### src/rtl/vo_pkg.sv
// Shared definitions for the keypoint collection path: field widths,
// the packed keypoint record and the collector FSM state encoding.
package vo_pkg;

    localparam int unsigned COORD_W  = 10;
    localparam int unsigned ORIENT_W = 10;
    localparam int unsigned SCORE_W  = 8;
    localparam int unsigned COUNT_W  = 10;

    typedef struct packed {
        logic [COORD_W-1:0]  x;
        logic [COORD_W-1:0]  y;
        logic [ORIENT_W-1:0] orient;
        logic [SCORE_W-1:0]  score;
    } keypoint_t;

    localparam int unsigned KP_W = $bits(keypoint_t);

    typedef enum logic [1:0] {
        IDLE    = 2'd0,
        COLLECT = 2'd1,
        DRAIN   = 2'd2
    } state_t;

endpackage

### src/rtl/feature_fifo.sv
// Synchronous keypoint FIFO with a registered head-of-queue output.
// Pointers wrap modulo DEPTH (power of two); a separate occupancy counter
// runs 0..DEPTH. A push into an empty FIFO is visible on rd_data one
// cycle later; there is no combinational bypass.
module feature_fifo
    import vo_pkg::*;
#(
    parameter int unsigned DEPTH = 16
) (
    input  logic                     clk,
    input  logic                     rst_n,
    input  logic                     push,
    input  logic [KP_W-1:0]          wr_data,
    input  logic                     pop,
    output logic [KP_W-1:0]          rd_data,
    output logic                     full,
    output logic                     empty,
    output logic [$clog2(DEPTH):0]   count
);

    localparam int unsigned AW = $clog2(DEPTH);
    localparam logic [AW:0] FULL_CNT = (AW+1)'(DEPTH);

    logic [KP_W-1:0] mem [DEPTH];
    logic [AW-1:0]   wr_ptr;
    logic [AW-1:0]   rd_ptr;
    logic [AW-1:0]   rd_next;
    logic [AW:0]     count_q;
    logic [KP_W-1:0] head_q;
    logic            do_push;
    logic            do_pop;

    assign empty   = (count_q == '0);
    assign full    = (count_q == FULL_CNT);
    assign count   = count_q;
    assign rd_data = head_q;
    assign rd_next = rd_ptr + AW'(1);

    // A pop frees a slot, so a full FIFO can still take a push in that cycle
    assign do_pop  = pop && !empty;
    assign do_push = push && (!full || do_pop);

    // Storage array; contents need no reset because occupancy gates reads
    always_ff @(posedge clk) begin
        if (do_push) begin
            mem[wr_ptr] <= wr_data;
        end
    end

    // Pointers, occupancy and the registered head entry
    always_ff @(posedge clk) begin
        if (!rst_n) begin
            wr_ptr  <= '0;
            rd_ptr  <= '0;
            count_q <= '0;
            head_q  <= '0;
        end else begin
            if (do_push) begin
                wr_ptr <= wr_ptr + AW'(1);
            end
            if (do_pop) begin
                rd_ptr <= rd_next;
            end
            case ({do_push, do_pop})
                2'b10:   count_q <= count_q + (AW+1)'(1);
                2'b01:   count_q <= count_q - (AW+1)'(1);
                default: count_q <= count_q;
            endcase
            // Head is the incoming word when the queue is (or becomes) otherwise
            // empty; else the entry behind the one being popped.
            if (do_push && (empty || (count_q == (AW+1)'(1) && do_pop))) begin
                head_q <= wr_data;
            end else if (do_pop && count_q > (AW+1)'(1)) begin
                head_q <= mem[rd_next];
            end
        end
    end

endmodule

### src/rtl/feature_collector.sv
// Keypoint collector: captures flagged detector beats of a frame into a
// FIFO and presents them on a valid/ready handshake, with per-frame count,
// sticky overflow flag and a frame-done pulse once the frame has drained.
// Optional build macro FEATURE_COLLECTOR_SCORE_FILTER_EN: when defined,
// beats scoring below SCORE_TH are not eligible for capture.
module feature_collector
    import vo_pkg::*;
#(
    parameter int unsigned DEPTH    = 16,
    parameter logic [7:0]  SCORE_TH = 8'd20
) (
    input  logic                i_clk,
    input  logic                i_rst_n,
    input  logic [COORD_W-1:0]  i_coordinate_X,
    input  logic [COORD_W-1:0]  i_coordinate_Y,
    input  logic [ORIENT_W-1:0] i_orientation,
    input  logic [SCORE_W-1:0]  i_score,
    input  logic                i_flag,
    input  logic                i_start,
    input  logic                i_end,
    input  logic                i_ready,
    output logic                o_valid,
    output logic [COORD_W-1:0]  o_kp_x,
    output logic [COORD_W-1:0]  o_kp_y,
    output logic [ORIENT_W-1:0] o_kp_orient,
    output logic [SCORE_W-1:0]  o_kp_score,
    output logic [COUNT_W-1:0]  o_kp_count,
    output logic                o_frame_done,
    output logic                o_overflow,
    output logic                o_busy
);

    localparam int unsigned AW = $clog2(DEPTH);

    state_t               state;
    state_t               state_nxt;
    logic                 frame_done_nxt;
    logic [COUNT_W-1:0]   kp_count_q;
    logic [COUNT_W-1:0]   count_base;
    logic [COUNT_W-1:0]   kp_count_nxt;
    logic                 overflow_q;
    logic                 overflow_nxt;
    logic                 frame_done_q;

    logic                 eligible;
    logic                 push;
    logic                 pop;
    logic                 drop;
    logic                 fifo_full;
    logic                 fifo_empty;
    logic [AW:0]          fifo_level;
    keypoint_t            wr_kp;
    keypoint_t            head_kp;
    logic [KP_W-1:0]      head_bits;

`ifdef FEATURE_COLLECTOR_SCORE_FILTER_EN
    assign eligible = i_flag && (state == COLLECT || i_start) && (i_score >= SCORE_TH);
`else
    logic score_th_unused;
    assign score_th_unused = ^SCORE_TH;
    assign eligible = i_flag && (state == COLLECT || i_start);
`endif

    assign pop  = o_valid && i_ready;
    assign push = eligible && (!fifo_full || pop);
    assign drop = eligible && !push;

    assign wr_kp = '{x: i_coordinate_X, y: i_coordinate_Y,
                     orient: i_orientation, score: i_score};

    feature_fifo #(
        .DEPTH (DEPTH)
    ) u_fifo (
        .clk     (i_clk),
        .rst_n   (i_rst_n),
        .push    (push),
        .wr_data (wr_kp),
        .pop     (pop),
        .rd_data (head_bits),
        .full    (fifo_full),
        .empty   (fifo_empty),
        .count   (fifo_level)
    );

    assign head_kp      = keypoint_t'(head_bits);
    assign o_valid      = !fifo_empty;
    assign o_kp_x       = head_kp.x;
    assign o_kp_y       = head_kp.y;
    assign o_kp_orient  = head_kp.orient;
    assign o_kp_score   = head_kp.score;
    assign o_kp_count   = kp_count_q;
    assign o_overflow   = overflow_q;
    assign o_frame_done = frame_done_q;
    assign o_busy       = (state != IDLE);

    // Next-state: i_start restarts from any state and suppresses frame-done
    always_comb begin
        state_nxt      = state;
        frame_done_nxt = 1'b0;
        if (i_start) begin
            state_nxt = i_end ? DRAIN : COLLECT;
        end else begin
            case (state)
                IDLE:    state_nxt = IDLE;
                COLLECT: if (i_end) state_nxt = DRAIN;
                DRAIN: begin
                    if (fifo_level == '0) begin
                        state_nxt      = IDLE;
                        frame_done_nxt = 1'b1;
                    end
                end
                default: state_nxt = IDLE;
            endcase
        end
    end

    // Frame statistics: start clears, then this beat's push/drop applies
    always_comb begin
        count_base   = i_start ? '0 : kp_count_q;
        kp_count_nxt = count_base;
        if (push && count_base != '1) begin
            kp_count_nxt = count_base + 10'd1;
        end
        overflow_nxt = (i_start ? 1'b0 : overflow_q) | drop;
    end

    // State and frame status registers
    always_ff @(posedge i_clk) begin
        if (!i_rst_n) begin
            state        <= IDLE;
            kp_count_q   <= '0;
            overflow_q   <= 1'b0;
            frame_done_q <= 1'b0;
        end else begin
            state        <= state_nxt;
            kp_count_q   <= kp_count_nxt;
            overflow_q   <= overflow_nxt;
            frame_done_q <= frame_done_nxt;
        end
    end

endmodule
### config.mk
export PLATFORM = ihp-sg13g2
export DESIGN_NAME = feature_collector
export DESIGN_NICKNAME = d
export VERILOG_FILES = /design/src/rtl/vo_pkg.sv /design/src/rtl/feature_fifo.sv /design/src/rtl/feature_collector.sv
export SDC_FILE = /design/constraint.sdc
export NUM_CORES = 1
export LEC_CHECK = 0
export ABC_CLOCK_PERIOD_IN_PS = 1800
export BUFFER_PORTS_ARGS = -buffer_cell sg13g2_buf_1
export CORE_ASPECT_RATIO = 0.5
export CORE_MARGIN = 22
export CORE_UTILIZATION = 45
export DETAILED_ROUTE_END_ITERATION = 10
export SLEW_MARGIN = 20
export SYNTH_ARGS = -nofsm -noshare
export SYNTH_HDL_FRONTEND = slang
export SYNTH_SLANG_ARGS = --single-unit
### constraint.sdc
create_clock -name i_clk -period 1.8 [get_ports i_clk]
set_input_delay 0.36 -clock i_clk [delete_from_list [all_inputs] [get_ports i_clk]]
set_output_delay 0.36 -clock i_clk [all_outputs]
set_load 0.05 [all_outputs]
==> results.tsv, run 1 <==
stage	metric	value	unit
sta	hold_viol	0	
worst_setup_path	crit_top_cell	buf_4	
pwr	switching_share	0.179	
sta	fin_skew	8.33	ps
job	maxCapViolations	0	
worst_setup_path	r2r_cells	9	
synth	ys_warn_count	1	
cts	cts_tree	built	
cts	htreeDepth	4	
final_layout	fillers	6876	
route	drt-metal2-wl	60300	um
global_routing	antenna_found_initial	0	
min_path	whs_path_depth	3	
worst_setup_path	path_class	flip-flop to flip-flop	
pwr	p_int	33.5	mW
worst_setup_path	regToRegSetupSlack	120	ps
floorplan	chipHeight	303	um
cts	root_buffer	buf_16	
floorplan	initial_core_util	0.454	
sta	maxSlewViolCount	0	
cts	path_clk_slew	20	ps
final_layout	antennaDiodeCount	0	
worst_setup_path	start_kind	flip-flop	
pwr	p_leak	4290	nW
sta	rsz0062_at_grt	false	
placed_design	dp_hpwl	86100	um
cts	clkLatencyLatePin	340	ps
route	drtPass1Iterations	4	
min_path	min_path_type	input pin to flip-flop	
final_layout	layout-drive-gt1-share	0.0853	
sta	max_freq	0.597	GHz
route	dr.first_iter.drc_count	954	
worst_setup_path	cp_data_required_time	2020	ps
min_path	min_from	i_end	
global_routing	grt.total_usage	0.0860	
placed_design	portBuffers	95	
sta	worst_pin_slew	351	ps
pwr	total_power	40.8	mW
worst_setup_path	cp-startpoint	u_fifo.count[0]	
floorplan	io_pins	96	
floorplan	core-area	133000	sq um
pwr	powerDensity	561	nW/um^2
cts	clk_path_buf_depth	3	
floorplan	rows	68	
cts	cts_buffers	102	
route	ant_nets	0	
synth	syn_area	60600	sq um
cts	clock-sinks	673	
global_routing	grt_pass1_wl	175000	um
sta	drv_fanout	1	
synth	yosys.cell_types.count	34	
synth	yosys.area.top_type_share	0.544	
final_layout	finalNetCount	3798	
floorplan	dieWidth	563	um
placed_design	globalplace.congestion	0.460	
final_layout	final_util	0.545	
route	post_drt_wl_per_cell	30.6	um
worst_setup_path	cp.arrival	1900	ps
min_path	whs_endpoint	state[0]	
pwr	p_sw	7.30	mW
synth	synth_seq_cells	673	
global_routing	grt-ovfl-total	0	
sta	fin_crit_sh	0.931	
run_status	violations	fanout limit	
worst_setup_path	timing.rr.end	u_fifo.mem[7][3]	
synth	synth.area.top_cells	dfrbpq_1, mux2_1, mux4_1	
route	num_vias	21818	
pwr	clockPowerShare	0.339	
pwr	pwr-share-seq	0.542	
floorplan	dieArea	171000	sq um
worst_setup_path	rr_startpoint	u_fifo.count[0]	
final_layout	multi_input_area	24100	sq um
synth	syn_avg_cell_area	22.1	sq um
worst_setup_path	cp-end-kind	flip-flop	
worst_setup_path	cp_slowest_cell	dfrbpq_1	
floorplan	tap_cells	0	
pwr	combPwrFrac	0.119	
synth	syn_inst	2738	
route	wl_metal4	1490	um
sta	slew_headroom	0.860	
worst_setup_path	slowest_delay	260	ps
final_layout	seqCellArea	33000	sq um
route	drc	0	
final_layout	syn_to_final_growth	19.9	%
route	drt-total-wl	115000	um
global_routing	grt_max_degree	17	
global_routing	grt_pass1_vias	23611	
worst_setup_path	critPathMaxFanout	7	
pwr	vdd_drop_max	7.55	mV
run_status	status	complete, but fails checks	
sta	setup_viol	0	
route	via_per_inst	5.79	
sta	fin_crit	1680	ps
synth	synth_flop_cell	dfrbpq_1	
worst_setup_path	crit_path_cell_trace	nor4_2, a221oi_1, buf_2, buf_4, and2_1, nand3_1, buf_4, buf_1, mux2_1	
route	wl_metal3	53500	um
synth	seq_area_frac_synth	0.544	
synth	yosysTopAreaCell	dfrbpq_1	
==> state kept, by name (all words and copies together) (netlist names) <==
signal          flops
o_frame_done        1
u_fifo.rd_data     38
o_kp_count         10
o_overflow          1
u_fifo.mem        608
state               2
u_fifo.count        5
u_fifo.wr_ptr       4
u_fifo.rd_ptr       4
==> per-layer routing <==
metal / share of wire / global-route usage / up-vias
Metal2: 0.52 / 0.201 / 9937
Metal1: - / - / 11606
Metal3: 0.46 / 0.148 / 271
Metal4: 0.013 / 0.000145 / 4
Metal5: 0.00049 / 0.000137 / -
==> worst max path at each step <==
| stage | endpoint | cells after the start |
|---|---|---|
| 2_1_floorplan | u_fifo.mem[7][28] | 11 |
| 3_5_place_dp | u_fifo.mem[6][30] | 9 |
| 4_1_cts | u_fifo.mem[7][37] | 8 |
| 5_1_grt | u_fifo.mem[0][21] | 9 |
| 6_report | u_fifo.mem[7][3] | 9 |
| 3_3_place_gp | u_fifo.mem[7][7] | 9 |
==> power by group through the flow <==
stage,Sequential (mW),Combinational (mW),Clock [mW]
after floorplan,22.4,3.43,0
after global placement,22.2,4.77,0
after detailed placement,22.3,4.83,0
after CTS,22.1,4.85,13.9
after global routing,22.2,5.22,14.4
final,22.1,4.86,13.8
==> metrics by stage <==
stage | hold slack (ps) | std cells | setup TNS, ps | cell area (sq um) | setup slack (ps)
floorplan | 283 | 3410 | 0 | 65400 | 250
global placement | 297 | 3647 | -1450 | 67400 | -54.8
detailed placement | 307 | 3647 | -5500 | 67400 | -88.7
CTS | 144 | 3762 | 0 | 72600 | 14.5
global route | 140 | 3765 | 0 | 72600 | 25.9
finish | 220 | 3765 | 0 | 72600 | 124
==> placed cells by master (no fill, tap or decap), types with 7 or more instances in the layout <==
master | Yosys | routed
buf_1 | 182 | 356
nor2_1 | 59 | 59
a221oi_1 | 39 | 39
nor2b_1 | 160 | 160
buf_2 | 56 | 84
tiehi | 1 | 673
buf_4 | 26 | 68
nand4_1 | 11 | 11
nand2b_1 | 81 | 81
xor2_1 | 11 | 11
o21ai_1 | 158 | 158
inv_1 | 8 | 9
and2_1 | 45 | 45
a21oi_1 | 237 | 237
mux2_1 | 647 | 647
mux4_1 | 76 | 76
buf_8 | 47 | 44
dfrbpq_1 | 673 | 673
buf_16 | 3 | 116
nor3_1 | 7 | 7
a21o_1 | 39 | 39
nand3_1 | 17 | 17
nand2_1 | 126 | 126
==> synth_stat cells, drive strengths merged, types with 4 or more instances <==
master  count
a21o       39
a21oi     237
a221oi     39
and2       45
and4        4
buf       314
dfrbpq    673
inv         9
mux2      647
mux4       76
nand2     132
nand2b     81
nand3      17
nand4      11
nor2       60
nor2b     160
nor3        7
o21ai     158
xnor2       5
xor2       11
==> critical path: cells and delay by family, from the launching register on <==
| kind | cells | cell delay [ps] |
|---|---|---|
| muxes | 1 | 160 |
| buffers and inverters | 4 | 600 |
| DFF | 1 | 260 |
| AOI/OAI and AO/OA | 1 | 170 |
| and+or+nand+nor | 3 | 380 |
==> cells by family (layout without fill, tap and decap cells) <==
family          after synthesis  after routing  share of synthesized area
simple gates                529            529                     0.0753
mux                         723            723                      0.242
other cells                   1            673                   0.000120
buf+inv                     323            678                     0.0579
flops                       673            673                      0.544
compound gates              473            473                     0.0767
xor+xnor                     16             16                    0.00384
==> final cells by class <==
| class | instances | share of cell area |
|---|---|---|
| flip-flops and latches | 673 | 0.454 |
| multi-input cells | 1741 | 0.331 |
| repair buffers | 554 | 0.0752 |
| clock inverters | 1 | 0.0000750 |
| tie cells | 673 | 0.0673 |
| inverters | 9 | 0.000750 |
| clock buffers | 114 | 0.0712 |
==> repair_timing <==
| action | 4_1_cts | 5_1_grt |
|---|---|---|
| endpoints found under the setup margin | 0 | 90 |
| hold buffers | 0 | 0 |
| resized for setup | 0 | 3 |
| setup buffers | 0 | 3 |
(Power assumes the default switching activity.)
==> run 2, diff against run 1 <==
- ABC_CLOCK_PERIOD_IN_PS: 1800 -> 1750
- clock period: 1.8 -> 1.75 ns (I/O delays scaled with it)
==> results.tsv, run 2 (same netlist as run 1, synthesis figures left out) <==
stage	metric	value	unit	change
run_status	status	complete, but fails checks		unchanged
run_status	violations	fanout limit		unchanged
min_path	whs_endpoint	state[0]		unchanged
final_layout	final_util	0.546		was 0.545
final_layout	fillers	6915		was 6876
floorplan	initial_core_util	0.454		unchanged
cts	root_buffer	buf_16		unchanged
final_layout	regMostFlops	u_fifo.mem		unchanged
sta	max_freq	0.615	GHz	was 0.597 GHz
worst_setup_path	timing.rr.end	u_fifo.mem[7][15]		was u_fifo.mem[7][3]
job	maxCapViolations	0		unchanged
final_layout	largest_register_ffs	608		unchanged
route	num_vias	21749		was 21818
route	via_per_inst	5.76		was 5.79
cts	clk_path_buf_depth	3		unchanged
cts	cts_tree	built		unchanged
sta	fin_crit_sh	0.930		was 0.931
placed_design	globalplace.congestion	0.460		about the same
route	wl_metal4	1370	um	was 1490 um
placed_design	dp_cells	3657		was 3647
cts	htreeDepth	4		unchanged
sta	rsz0062_at_grt	false		unchanged
cts	path_clk_slew	30	ps	was 20 ps
sta	whs	219	ps	was 220 ps
placed_design	dp_hpwl	85900	um	was 86100 um
placed_design	place_ws	-214	ps	was -88.7 ps
sta	fin_crit	1630	ps	was 1680 ps
floorplan	chipHeight	303	um	unchanged
floorplan	rows	68		unchanged
min_path	min_path_type	input pin to flip-flop		unchanged
route	wl_metal3	54700	um	was 53500 um
pwr	powerDensity	577	nW/um^2	was 561 nW/um^2
sta	worst_pin_slew	404	ps	was 351 ps
cts	clkLatencyLatePin	340	ps	about the same
cts	cts_buffers	102		unchanged
sta	fin_ws	123	ps	was 124 ps
final_layout	finalNonFillerCells	3773		was 3765
final_layout	layout-drive-gt1-share	0.0861		was 0.0853
floorplan	dieArea	171000	sq um	unchanged
final_layout	antennaDiodeCount	0		unchanged
sta	hold_viol	0		unchanged
sta	drv_fanout	1		unchanged
placed_design	place_area	67500	sq um	was 67400 sq um
final_layout	layout_common_cells	dfrbpq_1, tiehi, mux2_1		unchanged
route	dr.first_iter.drc_count	983		was 954
worst_setup_path	cp.arrival	1840	ps	was 1900 ps
sta	setup_viol	0		unchanged
floorplan	tap_cells	0		unchanged
route	post_drt_wl_per_cell	30.6	um	about the same
pwr	p_leak	4270	nW	was 4290 nW
worst_setup_path	cp_data_required_time	1970	ps	was 2020 ps
global_routing	grt_max_degree	17		unchanged
worst_setup_path	regToRegSetupSlack	120	ps	about the same
sta	fin_skew	8.45	ps	was 8.33 ps
sta	maxSlewViolCount	0		unchanged
min_path	whs_path_depth	3		unchanged
route	ant_nets	0		unchanged
cts	clock-sinks	673		unchanged
pwr	total_power	42.0	mW	was 40.8 mW
worst_setup_path	start_kind	flip-flop		unchanged
global_routing	grt.total_usage	0.0861		was 0.0860
final_layout	design_area	72700	sq um	was 72600 sq um
global_routing	grt_pass1_vias	23493		was 23611
floorplan	io_pins	96		unchanged
min_path	min_from	i_end		unchanged
worst_setup_path	critPathMaxFanout	7		unchanged
route	drtPass1Iterations	5		was 4
global_routing	grt-ovfl-total	0		unchanged
placed_design	portBuffers	95		unchanged
final_layout	syn_to_final_growth	20.1	%	was 19.9%
worst_setup_path	path_class	flip-flop to flip-flop		unchanged
global_routing	antenna_found_initial	0		unchanged
global_routing	grt_pass1_wl	175000	um	about the same
final_layout	finalNetCount	3806		was 3798
sta	slew_headroom	0.839		was 0.860
route	drt-metal2-wl	59500	um	was 60300 um
route	drc	0		unchanged
worst_setup_path	r2r_cells	9		unchanged
sta	tns	0	ps	unchanged
route	drt-total-wl	116000	um	was 115000 um
pwr	vdd_drop_max	37.8	mV	was 7.55 mV
worst_setup_path	cp-end-kind	flip-flop		unchanged
worst_setup_path	rr_startpoint	u_fifo.count[1]		was u_fifo.count[0]
floorplan	dieWidth	563	um	unchanged
floorplan	core-area	133000	sq um	unchanged
-- run 2: cell count changes in the layout (fill, tap and decap cells not counted) --
cell	previous run	this run
nand2_2	6	7
buf_2	84	95
buf_8	44	49
buf_16	116	118
buf_4	68	53
buf_1	356	361
nand2_1	126	125
-- run 2: layout make-up --
type,count,area (sq um),area share
multi-input cells,1741,24100,0.331
repair buffers,562,5590,0.0768
clock inverters,1,5.44,0.0000748
clock buffers,114,5170,0.0711
flip-flops and latches,673,33000,0.453
inverters,9,54.4,0.000748
tie cells,673,4880,0.0671
-- run 2: worst max path at each step --
stage | from | to | slack, ps | cells after the start
final | u_fifo.count[1] | u_fifo.mem[7][15] | 120 | 9
after floorplan | i_start | u_fifo.mem[7][28] | 210 | 11
after CTS | u_fifo.count[1] | o_valid | 40 | 4
after global placement | i_ready | u_fifo.mem[15][24] | -190 | 9
after detailed placement | i_ready | u_fifo.mem[11][36] | -210 | 9
after global routing | u_fifo.count[1] | u_fifo.mem[3][11] | 3 | 10
-- run 2: where the power goes --
group	internal [mW]	total [mW]	switching, mW
clock network	9.45	14.2	4.78
registers	22.3	22.7	0.383
logic	2.64	5.02	2.38
total	34.4	42.0	7.54
-- run 2: what timing repair did --
item | 4_1_cts | 5_1_grt
gates resized for setup | 1 | 11
hold buffers | 0 | 0
setup buffers | 1 | 0
setup endpoints to repair | 179 | 65
pin swaps | 1 | 1
hold endpoints to repair | 0 | 0
-- run 2: layer usage --
metal   GRT usage  part of all wire
Metal2      0.197              0.51
Metal3      0.151              0.47
Metal4          0             0.012
Metal5          0           0.00028
-- run 2: worst max-delay path, stage by stage (launching register included) --
cell and delay [ps]:
dfrbpq_1 250, nor4_2 80, a221oi_1 160, buf_2 140, buf_2 110, and2_1 120
nand3_1 140, buf_4 150, buf_1 170, mux2_1 180
==> run 3, diff against run 2 <==
- CORE_UTILIZATION: 45 -> 61
- GPL_ROUTABILITY_DRIVEN: default -> 0
- PLACE_DENSITY: default -> 0.82
==> results.tsv, run 3 (same netlist as run 1, synthesis figures left out) <==
stage	metric	value	unit	change
pwr	powerDensity	578	nW/um^2	was 577 nW/um^2
sta	maxSlewViolCount	0		unchanged
job	maxCapViolations	0		unchanged
sta	slew_headroom	0.882		was 0.839
floorplan	chipHeight	267	um	was 303 um
global_routing	grt_pass1_vias	23847		was 23493
run_status	violations	fanout limit		unchanged
worst_setup_path	critPathMaxFanout	8		was 7
pwr	p_leak	2130	nW	was 4270 nW
route	drtPass1Iterations	7		was 5
final_layout	final_util	0.743		was 0.546
final_layout	finalNetCount	3801		was 3806
cts	hold_buffers	0		unchanged
global_routing	antenna_found_initial	0		unchanged
worst_setup_path	r2r_cells	8		was 9
cts	clkLatencyLatePin	340	ps	about the same
sta	fin_crit	1630	ps	about the same
worst_setup_path	start_kind	flip-flop		unchanged
min_path	min_from	i_end		unchanged
placed_design	dp_hpwl	86200	um	was 85900 um
final_layout	layout-drive-gt1-share	0.0831		was 0.0861
worst_setup_path	cp.arrival	1860	ps	was 1840 ps
worst_setup_path	timing.rr.end	u_fifo.rd_data[32]		was u_fifo.mem[7][15]
floorplan	dieArea	131000	sq um	was 171000 sq um
floorplan	io_pins	96		unchanged
sta	drv_fanout	1		unchanged
worst_setup_path	cp_slowest_cell	buf_1		was dfrbpq_1
worst_setup_path	path_class	flip-flop to flip-flop		unchanged
cts	clock-sinks	673		unchanged
cts	cts_tree	built		unchanged
route	num_vias	22797		was 21749
worst_setup_path	cp-startpoint	u_fifo.rd_ptr[1]		was u_fifo.count[1]
sta	fin_crit_sh	0.932		was 0.930
final_layout	antennaDiodeCount	0		unchanged
worst_setup_path	regToRegSetupSlack	120	ps	about the same
sta	max_freq	0.613	GHz	was 0.615 GHz
cts	htreeDepth	4		unchanged
cts	cts_buffers	102		unchanged
min_path	min_path_type	input pin to flip-flop		unchanged
worst_setup_path	rr_startpoint	u_fifo.rd_ptr[1]		was u_fifo.count[1]
worst_setup_path	cp.buffers_inverters	4		unchanged
worst_setup_path	crit_family	buffers and inverters		unchanged
cts	path_clk_slew	30	ps	about the same
run_status	status	complete, but fails checks		unchanged
route	post_drt_wl_per_cell	30.9	um	was 30.6 um
route	dr.first_iter.drc_count	1339		was 983
final_layout	layout_common_cells	dfrbpq_1, tiehi, mux2_1		unchanged
cts	root_buffer	buf_16		unchanged
cts	clk_path_buf_depth	3		unchanged
sta	tns	0	ps	unchanged
route	wl_metal3	52400	um	was 54700 um
route	ant_nets	0		unchanged
pwr	vdd_drop_max	10.7	mV	was 37.8 mV
route	via_per_inst	6.05		was 5.76
global_routing	grt-ovfl-total	0		unchanged
final_layout	syn_to_final_growth	19.9	%	was 20.1%
floorplan	tap_cells	0		unchanged
route	drt-total-wl	116000	um	about the same
worst_setup_path	slowest_delay	280	ps	was 250 ps
floorplan	dieWidth	490	um	was 563 um
route	drt-metal2-wl	60100	um	was 59500 um
route	drc	0		unchanged
placed_design	portBuffers	95		unchanged
pwr	total_power	41.9	mW	was 42.0 mW
route	wl_metal4	3990	um	was 1370 um
worst_setup_path	crit_path_cell_trace	buf_8, buf_2, nand4_1, buf_4, buf_1, o21ai_1, a221oi_1, a21o_1		was nor4_2, a221oi_1, buf_2, buf_2, and2_1, nand3_1, buf_4, buf_1, mux2_1
worst_setup_path	cp_data_required_time	1980	ps	was 1970 ps
sta	whs	198	ps	was 219 ps
global_routing	grt_max_degree	17		unchanged
floorplan	initial_core_util	0.620		was 0.454
sta	worst_pin_slew	297	ps	was 404 ps
floorplan	rows	58		was 68
global_routing	grt_pass1_wl	177000	um	was 175000 um
final_layout	regMostFlops	u_fifo.mem		unchanged
floorplan	core-area	97700	sq um	was 133000 sq um
min_path	whs_endpoint	state[1]		was state[0]
sta	setup_viol	0		unchanged
sta	fin_skew	12.6	ps	was 8.45 ps
worst_setup_path	cp-end-kind	flip-flop		unchanged
min_path	whs_path_depth	3		unchanged
global_routing	grt.total_usage	0.114		was 0.0861
final_layout	largest_register_ffs	608		unchanged
sta	hold_viol	0		unchanged
[run 3: area by class of cell]
cell class	instances	area, sq um
clock buffers	114	5170
tie cells	673	4880
fillers	3763	25100
multi-input cells	1741	24100
flip-flops and latches	673	33000
inverters	9	54.4
repair buffers	557	5430
clock inverters	1	5.44
[run 3: how the worst max path moves through the flow]
stage	slack (ps)	end	cells after the start
final	120	u_fifo.rd_data[32]	8
after global routing	-8	u_fifo.mem[6][37]	8
after CTS	70	u_fifo.mem[4][6]	8
after detailed placement	-10	u_fifo.mem[4][11]	9
after global placement	-20	u_fifo.mem[4][12]	9
after floorplan	210	u_fifo.mem[7][28]	11
[run 3: metrics by stage]
stage,setup WS [ps],std cells,area [sq um]
2_1_floorplan,210,3410,65400
3_3_place_gp,-17.5,3652,67400
3_5_place_dp,-10.3,3652,67400
4_1_cts,65.6,3767,72600
5_1_grt,-7.58,3768,72600
6_report,120,3768,72600
[run 3: power breakdown]
part | switching [mW] | total (mW) | internal, mW
Sequential | 0.410 | 22.7 | 22.3
Clock | 4.75 | 14.2 | 9.45
Combinational | 2.42 | 5.01 | 2.59
[run 3: routing by layer]
metal,part of all wire,track usage
Metal5,0.00019,0
Metal4,0.034,0.00421
Metal3,0.45,0.188
Metal2,0.52,0.271
[run 3: timing repair]
action / CTS / global route
endpoints found under the setup margin: 0 / 37
setup buffers: 0 / 1
resized for setup: 0 / 3
[run 3: tightest hold or removal path, cell delays in order]
cell	delay [ps]
buf_1	60
o21ai_1	40
a21oi_1	50
